**config.mk**
```make
export PLATFORM = asap7
export DESIGN_NAME = dsp_cic_int
export DESIGN_NICKNAME = d
export VERILOG_FILES = /design/src/rtl/dsp_cic_int.sv
export SDC_FILE = /design/constraint.sdc
export NUM_CORES = 1
export LEC_CHECK = 0
export ABC_AREA = 0
export BUFFER_PORTS_ARGS = -buffer_cell BUFx3_ASAP7_75t_R
export CAP_MARGIN = 20
export CORE_ASPECT_RATIO = 0.7
export CORE_MARGIN = 0.5
export CORE_UTILIZATION = 30
export CORNER = WC
export CTS_BUF_LIST = BUFx4_ASAP7_75t_R
export CTS_CLUSTER_SIZE = 24
export DETAILED_ROUTE_END_ITERATION = 7
export GPL_TIMING_DRIVEN = 0
export PLACE_DENSITY = 0.58
export SYNTH_ARGS = -nofsm -noshare
export SYNTH_HDL_FRONTEND = slang
export SYNTH_SLANG_ARGS = --single-unit
```
**constraint.sdc**
```tcl
# times in ps, capacitances in fF
create_clock -name clk -period 1810 [get_ports clk]
set_input_delay 181 -clock clk [delete_from_list [all_inputs] [get_ports clk]]
set_output_delay 181 -clock clk [all_outputs]
set_load 1 [all_outputs]
```
**src/rtl/dsp_cic_int.sv**
```systemverilog
// N-stage CIC interpolator: low-rate comb section fed through a din_rdy strobe,
// zero stuffing, then a full-rate integrator chain with full and reduced-width outputs.
module dsp_cic_int #(
   parameter int R          = 100,
   parameter int M          = 1,
   parameter int N          = 3,
   parameter int BIN        = 10,
   parameter int COUT       = 16,
   parameter int BOUT       = BIN + $clog2(((R * M) ** N) / R),
   parameter     CUT_METHOD = "ROUND"
) (
   input  logic                   clk,
   input  logic                   rst_n,
   input  logic signed [BIN-1:0]  din,
   input  logic                   din_vld,
   output logic                   din_rdy,
   output logic signed [BOUT-1:0] dout,
   output logic signed [COUT-1:0] dout_cut,
   output logic                   dout_vld,
   output logic                   err_underrun
);

   localparam int CW = (R > 1) ? $clog2(R) : 1;
   localparam int S  = BOUT - COUT;

   logic [CW-1:0]          cnt_q, cnt_d;
   logic                   din_rdy_q, din_rdy_d;
   logic                   stuff_q, stuff_d;
   logic                   err_q, err_d;
   logic [N:0]             vld_sh_q, vld_sh_d;
   logic signed [BOUT-1:0] dly_q [N][M];
   logic signed [BOUT-1:0] dly_d [N][M];
   logic signed [BOUT-1:0] c_out_q, c_out_d;
   logic signed [BOUT-1:0] integ_q [N];
   logic signed [BOUT-1:0] integ_d [N];
   logic signed [COUT-1:0] cut_q, cut_d;
   logic signed [BOUT-1:0] c_acc;
   logic signed [BOUT-1:0] u;

   always_comb begin
      cnt_d     = (cnt_q == CW'(R - 1)) ? '0 : cnt_q + 1'b1;
      din_rdy_d = (cnt_q == CW'(R - 1));
      stuff_d   = din_rdy_q;
      err_d     = err_q | (din_rdy_q & ~din_vld);

      // vld_sh[k] is a sticky flag that the first sample has reached integrator depth k
      vld_sh_d[0] = vld_sh_q[0] | din_rdy_q;
      for (int k = 1; k <= N; k++) begin
         vld_sh_d[k] = vld_sh_q[k] | vld_sh_q[k-1];
      end

      // Comb chain evaluated combinationally; delay lines only move on an accept
      dly_d   = dly_q;
      c_out_d = c_out_q;
      c_acc   = din_vld ? BOUT'(din) : '0;
      for (int s = 0; s < N; s++) begin
         if (din_rdy_q) begin
            dly_d[s][0] = c_acc;
            for (int m = 1; m < M; m++) begin
               dly_d[s][m] = dly_q[s][m-1];
            end
         end
         c_acc = c_acc - dly_q[s][M-1];
      end
      if (din_rdy_q) begin
         c_out_d = c_acc;
      end

      u          = stuff_q ? c_out_q : '0;
      integ_d[0] = integ_q[0] + u;
      for (int k = 1; k < N; k++) begin
         integ_d[k] = integ_q[k] + integ_q[k-1];
      end
   end

   // dout_cut is derived from the next dout so both registers stay aligned
   generate
      if (S <= 0) begin : g_ext
         always_comb cut_d = COUT'(integ_d[N-1]);
      end else if (CUT_METHOD == "CUT") begin : g_cut
         always_comb cut_d = integ_d[N-1][BOUT-1:S];
      end else begin : g_round
         logic signed [BOUT:0] rsum;
         logic signed [COUT:0] rsh;
         always_comb begin
            rsum = {integ_d[N-1][BOUT-1], integ_d[N-1]} + (BOUT + 1)'(2 ** (S - 1));
            rsh  = rsum[BOUT:S];
            if (rsh[COUT] != rsh[COUT-1]) begin
               cut_d = rsh[COUT] ? {1'b1, {(COUT - 1){1'b0}}} : {1'b0, {(COUT - 1){1'b1}}};
            end else begin
               cut_d = rsh[COUT-1:0];
            end
         end
      end
   endgenerate

   always_ff @(posedge clk or negedge rst_n) begin
      if (!rst_n) begin
         cnt_q     <= '0;
         din_rdy_q <= 1'b0;
         stuff_q   <= 1'b0;
         err_q     <= 1'b0;
         vld_sh_q  <= '0;
         c_out_q   <= '0;
         cut_q     <= '0;
         for (int s = 0; s < N; s++) begin
            integ_q[s] <= '0;
            for (int m = 0; m < M; m++) begin
               dly_q[s][m] <= '0;
            end
         end
      end else begin
         cnt_q     <= cnt_d;
         din_rdy_q <= din_rdy_d;
         stuff_q   <= stuff_d;
         err_q     <= err_d;
         vld_sh_q  <= vld_sh_d;
         c_out_q   <= c_out_d;
         cut_q     <= cut_d;
         dly_q     <= dly_d;
         integ_q   <= integ_d;
      end
   end

   assign din_rdy      = din_rdy_q;
   assign dout         = integ_q[N-1];
   assign dout_cut     = cut_q;
   assign dout_vld     = vld_sh_q[N];
   assign err_underrun = err_q;

endmodule

```
==> metrics.txt, run 1 <==
ant diodes=0; Power Density=about 680 nW/um2; drt pass-1 iters=4; share of async-settable or async-resettable flops after synthesis=1.00; CP most frequent cell=FAx1; WL/cell=1.82 um; slowest cell on the critical path=FAx1; count of cell types in the netlist=48; Final Max Tran Viols=0; final setup violation count=0; dpl ws=117 ps; GP Congestion=0.545; final setup TNS=0 ps; status=complete, no violations; DR vias=11800; Mean Syn Cell Area=~0.14 um2; H-tree depth=4; largest family of logic cells by synthesized area=compound AO/OA/AOI/OAI gates; post-synthesis cell count=1310; largest net degree at the start of global routing=64; # fillers=2810; max incr delay on CP=163 ps; peak supply drop=0.381 mV; fin crit share=0.873; commonest cells after routing, fill and taps aside=DFFASRHQNx1 (168), TIEHIx1 (168), INVx1 (122), XNOR2x2 (121); XOR/XNOR Fraction of Synth Area=0.163; Worst Path Arrival=1688 ps; crit start category=input pin; Pleak=2580 nW; vias in the first global route=10800; measured slew at the worst slew-check pin=288 ps; # IOs=56; Adder-Cell Fraction of Synth Area=0.0682; number of buffers created by CTS=17; Final Worst Setup Slack=around 230 ps; dpl hpwl=2.46 mm; register area share after synthesis=0.341; max-cap violation count=0; cts repair resizes=0; Top FF cell, synth=DFFASRHQNx1; Compound-Gate Fraction of Synth Area=0.199; RSZ-0062 raised after global routing=no; Worst-Skew Late Latency=124 ps; PortBufs=53; wire length of the first global-routing pass=5.26 mm; post-CTS setup buffer count=0; Max-slew headroom=0.0994; clk_skew=11.5 ps; CP required=1919 ps; final hold vios=0; Total Routing Usage GR=0.0589; cell chosen for the clock root=BUFx4; DIE AREA=674 um2; Clock Path Buffers=2; Worst setup EP type=flip-flop; number of synthesized register bits=168; min-delay worst type=in2async; die width=30.8 um; register area=63.7 um2; CTS hold repair buffers=0; Area growth syn-to-layout=12.5%; fmax=633 MHz; Die Span Y=21.9 um; total wire length=3.19 mm; grt total ovfl=0; Syn. warnings=1; critical path peak fanout=10; Worst-path clk slew=44 ps; fin crit period=between 1500 and 2000 ps; synthesized area=187 um2; CTS tree=done; Pwr Total=142 uW; multi-input logic area=roughly 110 um2; total clock sinks=between 150 and 200; vias per inst=between 6 and 7; critical path class=in2reg; share of cells above drive strength 1=0.428; DRC=0; final antenna-violating net count=0; simple-gate share of the synthesized area=0.162; Layout Nets=between 1500 and 2000; core area=approximately 620 um2; # rows=a little under 80; DRT iter0 DRCs=331; Initial Util=0.302
-- logic make-up after synthesis --
family | Yosys count
and+or+nand+nor | 334
AOI/OAI and AO/OA | 320
buffers and inverters | 216
xor gates and xnor gates | 189
DFF | 168
adders and majority gates | 82
other | 1
-- final timing paths --
| kind | from | end | slack, ps | cells past startpoint |
|---|---|---|---|---|
| max | din_vld | c_out_q[20] | 231 | 29 |
| min | rst_n | vld_sh_q[2] | 61 | 1 |
| max reg2reg | dly_q[48] | c_out_q[20] | 316 | 27 |
| min reg2reg | vld_sh_q[1] | vld_sh_q[2] | 75 | 1 |
| max in group asynchronous | rst_n | dout[11] | 1527 | 3 |
| min in group clk | vld_sh_q[1] | vld_sh_q[2] | 75 | 1 |
-- cell type report --
cell class | count | area share
Multi-Input combinational cell | 925 | 0.527
Sequential cell | 168 | 0.303
Tie cell | 168 | 0.0350
Buffer | 94 | 0.0334
Tap cell | 193 | 0.0268
Timing Repair Buffer | 55 | 0.0267
Inverter | 122 | 0.0254
Clock inverter | 15 | 0.0143
Clock buffer | 17 | 0.00827
-- worst max-delay path: cells and delay by family --
family / cells / cell delay [ps]
buf+inv: 5 / 214
xor+xnor: 1 / 85
simple gates: 6 / 254
fa+ha+maj: 6 / 495
compound gates: 11 / 452
-- registers in the layout, indices dropped and copies added, names as in the netlist --
register      cells
integ_q          48
dly_q            42
c_out_q          24
dout             24
dout_cut         16
cnt_q             7
vld_sh_q          4
din_rdy           1
err_underrun      1
stuff_q           1
-- metrics by stage --
stage,hold WS [ps],instances,utilization,area (um2)
4_1_cts,58.0,1757,0.339,210
5_1_grt,48.7,1757,0.339,210
6_report,60.7,1757,0.339,210
3_5_place_dp,81.0,1725,0.332,205
3_3_place_gp,80.1,1723,0.330,204
2_1_floorplan,76.1,1477,-,194
-- routing by layer --
layer / GRT usage / routed length (um) / share of wire
M2: 0.158 / 1530 / 0.48
M3: 0.108 / 1440 / 0.45
M4: 0.0141 / 196 / 0.061
M5: 0.00968 / 30 / 0.0094
M6: 0 / 0 / 0
M7: 0 / 0 / 0
-- power by group --
part	switching [mW]	leakage (nW)	internal, mW
logic	0.0167	2180	0.0142
clock network	0.0381	60.6	0.0187
registers	0.000302	345	0.0518
-- cells in the mapped netlist (8+ instances only) --
cell / count / area, um2
AND2x2: 79 / 6.91
AND3x1: 28 / 2.45
AO21x1: 89 / 7.79
AO221x1: 22 / 3.21
AO22x1: 11 / 1.44
AOI21x1: 23 / 2.68
BUFx2: 89 / 6.49
DFFASRHQNx1: 168 / 63.7
FAx1: 27 / 5.51
INVx1: 122 / 5.34
MAJx2: 55 / 7.22
NAND2x1: 69 / 6.04
NOR2x1: 44 / 3.85
OA211x2: 21 / 2.45
OA21x2: 68 / 6.94
OA22x2: 8 / 1.17
OAI21x1: 40 / 4.67
OAI22x1: 10 / 1.46
OR2x2: 52 / 4.55
OR3x1: 33 / 2.89
XNOR2x2: 121 / 19.4
XOR2x2: 62 / 9.94
No activity file was read; power rests on OpenSTA's default activity.
==> run 2, diff against run 1 <==
--- a/config.mk
+++ b/config.mk
@@ -5,7 +5,7 @@
 export SDC_FILE = /design/constraint.sdc
 export NUM_CORES = 1
 export LEC_CHECK = 0
-export ABC_AREA = 0
+export ABC_AREA = 1
 export BUFFER_PORTS_ARGS = -buffer_cell BUFx3_ASAP7_75t_R
 export CAP_MARGIN = 20
 export CORE_ASPECT_RATIO = 0.7
==> metrics.txt, run 2 <==
most frequent cell after synthesis=INVx1 (was DFFASRHQNx1); Synth area leader=DFFASRHQNx1 (unchanged); CTS tree=done (unchanged); post-CTS setup buffer count=0 (unchanged); share of the synthesized area in the top cell type=0.346 (was 0.341); Max-slew headroom=0.474 (was 0.0994); switch share=0.432 (was 0.387); final antenna-violating net count=0 (unchanged); DR vias=11900 (was 11800); Biggest register=integ_q (unchanged); synthesized area=184 um2 (was 187 um2); commonest cells in the netlist=INVx1 (224), NOR2x1 (178), DFFASRHQNx1 (168), AO21x1 (132), NAND2x1 (113) (was DFFASRHQNx1 (168), INVx1 (122), XNOR2x2 (121), AO21x1 (89), BUFx2 (89)); Pint=107 uW (was 84.7 uW); PortBufs=54 (was 53); vias in the first global route=11300 (was 10800); Syn. warnings=1 (unchanged); Worst setup EP type=flip-flop (unchanged); Sw Pwr=83.6 uW (was 55.1 uW); number of buffers created by CTS=17 (unchanged); wire length of the first global-routing pass=5.42 mm (was 5.26 mm); share of async-settable or async-resettable flops after synthesis=1.00 (unchanged); crit start category=input pin (unchanged); WL/cell=1.74 um (was 1.82 um); largest net degree at the start of global routing=72 (was 64); number of synthesized register bits=168 (unchanged); CP required=1898 ps (was 1919 ps); Initial Util=0.304 (was 0.302); DRC=0 (unchanged); fmax=705 MHz (was 633 MHz); total wire length=3.22 mm (was 3.19 mm); Total Routing Usage GR=0.0612 (was 0.0589); DIE AREA=666 um2 (was 674 um2); H-tree depth=4 (unchanged); CP most frequent cell=NOR2x1 (was FAx1); max incr delay on CP=148 ps (was 163 ps); cts repair resizes=0 (unchanged); cell chosen for the clock root=BUFx4 (unchanged); Die Span Y=21.7 um (was 21.9 um); ant diodes=0 (unchanged); peak supply drop=0.443 mV (was 0.381 mV); min-delay worst type=in2async (unchanged); final setup TNS=0 ps (unchanged); final setup violation count=0 (unchanged); Top FF cell, synth=DFFASRHQNx1 (unchanged); Area growth syn-to-layout=12.1% (was 12.5%); commonest cells after routing, fill and taps aside=INVx1 (224), NOR2x1 (178), DFFASRHQNx1 (168), TIEHIx1 (168), AO21x1 (132) (was DFFASRHQNx1 (168), TIEHIx1 (168), INVx1 (122), XNOR2x2 (121)); Reg2Reg Capture Point=c_out_q[19] (was c_out_q[20]); Pleak=2350 nW (was 2580 nW); # fillers=2965 (was 2810); # IOs=56 (unchanged); post-synthesis cell count=1405 (was 1310); Mean Syn Cell Area=0.131 um2 (was 0.142 um2); Area contributors post-synth=DFFASRHQNx1 (35%), XOR2x2 (9.1%), NOR2x1 (8.5%) (was DFFASRHQNx1 (34%), XNOR2x2 (10%), XOR2x2 (5.3%)); critical path class=in2reg (unchanged); Clock Path Buffers=2 (unchanged); commonest non-fill, non-tap cell in the layout=INVx1; multi-input logic area=106 um2 (was 111 um2); Worst-path clk slew=42 ps (was 44 ps); drt pass-1 iters=4 (unchanged); critical path peak fanout=10 (unchanged); Register-to-Register Path Depth=26 (was 27); Comb power frac=0.459 (was 0.232); vias per inst=6.40 (was 6.74); count of cell types in the netlist=41 (was 48); R2R Setup Slk=422 ps (was 316 ps); hold slack=64.6 ps (was 60.7 ps); Placed Cells incl. Taps=1821 (was 1725); share of cells above drive strength 1=0.256 (was 0.428); total clock sinks=168 (unchanged); worst path buffer plus inverter count=7 (was 5); post-layout util=0.341 (was 0.339); GP Congestion=0.530 (was 0.545); part of the power in registers=0.277 (was 0.369); status=complete, no violations (unchanged); Top delay family on crit path=compound AO/OA/AOI/OAI gates (was adder cells); fin crit share=0.784 (was 0.873); register area=63.7 um2 (unchanged); Post-Layout Cell Count=1853 (was 1757); final hold vios=0 (unchanged); slowest cell on the critical path=FAx1 (unchanged); register area share after synthesis=0.346 (was 0.341); die width=30.6 um (was 30.8 um); DRT iter0 DRCs=292 (was 331); dpl hpwl=2.53 mm (was 2.46 mm); max-cap violation count=0 (unchanged); number of flip-flops in the largest register=48 (unchanged); Top Registers=integ_q (48), dly_q (42) (unchanged); RR Startpoint=dly_q[53] (was dly_q[48]); core area=606 um2 (was 619 um2); Power Density=936 nW/um2 (was 678 nW/um2); clk_skew=9.86 ps (was 11.5 ps); CTS hold repair buffers=0 (unchanged); Layout Nets=1689 (was 1591); Clock power frac=0.264 (was 0.399); fin crit period=1419 ps (was 1579 ps); Worst-Skew Late Latency=122 ps (was 124 ps); Pwr Total=193 uW (was 142 uW); RSZ-0062 raised after global routing=no (unchanged); Final Max Tran Viols=0 (unchanged); # rows=76 (was 77); Worst Path Arrival=1507 ps (was 1688 ps); measured slew at the worst slew-check pin=168 ps (was 288 ps); grt total ovfl=0 (unchanged)
-- run 2: worst max-delay path by stage --
stage                     cells past startpoint     from           to  slack, ps
after floorplan                              28  din_vld  c_out_q[19]        308
after global placement                       29  din_vld  c_out_q[19]        171
after detailed placement                     29  din_vld  c_out_q[19]        280
after CTS                                    29  din_vld  c_out_q[19]        405
after global routing                         29  din_vld  c_out_q[19]        352
final                                        29  din_vld  c_out_q[19]        391
-- run 2: final cells by class --
| cell class | count | area share |
|---|---|---|
| multi-input cells | 954 | 0.513 |
| flip-flops and latches | 168 | 0.308 |
| inverters | 229 | 0.0489 |
| tie cells | 168 | 0.0356 |
| repair buffers | 58 | 0.0284 |
| well taps | 191 | 0.0270 |
| plain buffers | 53 | 0.0224 |
| clock buffers | 18 | 0.00890 |
| clock inverters | 14 | 0.00791 |
-- run 2: through the flow --
step | area (um2) | worst slack (ps)
after floorplan | 192 | 308
after detailed placement | 203 | 280
after CTS | 206 | 405
after global placement | 202 | 171
after global routing | 206 | 352
final | 206 | 391
-- run 2: metal layers --
layer,GRT usage,part of all wire,wire length (um)
M3,0.112,0.46,1470
M4,0.0165,0.052,169
M7,0,0,0
M5,0.0108,0.015,48
M6,0,0,0
M2,0.162,0.48,1540
-- run 2: cells by family (layout without fill, tap and decap cells) --
group                      count (synthesis)  in the layout  share of synthesized area
other                                      1            168                   0.000237
xor gates and xnor gates                 145            145                      0.127
DFF                                      168            168                      0.346
adders and majority gates                 34             34                     0.0349
and+or+nand+nor                          441            441                      0.221
buffers and inverters                    282            372                     0.0798
AOI/OAI and AO/OA                        334            334                      0.192
-- run 2: worst register-to-register path, stage delays in order (launching register included) --
cell         delay, ps
DFFASRHQNx1        119
AOI21x1             35
INVx1               21
NAND2x1             54
NOR2x1              35
NAND2x1             28
NOR2x1              28
OAI21x1             45
AND3x1              53
NOR2x1              23
FAx1               148
NOR2x1              58
NOR2x1              57
INVx1               62
OAI21x1             35
AOI21x1             26
OA21x2              35
BUFx2               34
INVx1               21
FAx1               144
XNOR2x2             72
AO21x1              43
AO21x1              39
AOI21x1             34
OAI21x1             29
XOR2x2              53
AO21x2              29
-- run 2: power by group through the flow --
stage               sequential [mW]  clock, mW  combinational [mW]
floorplan                    0.0551          0              0.0786
global placement             0.0553          0              0.0874
detailed placement           0.0552          0              0.0888
CTS                          0.0535     0.0527              0.0890
global route                 0.0536     0.0554              0.0940
finish                       0.0535     0.0511              0.0887
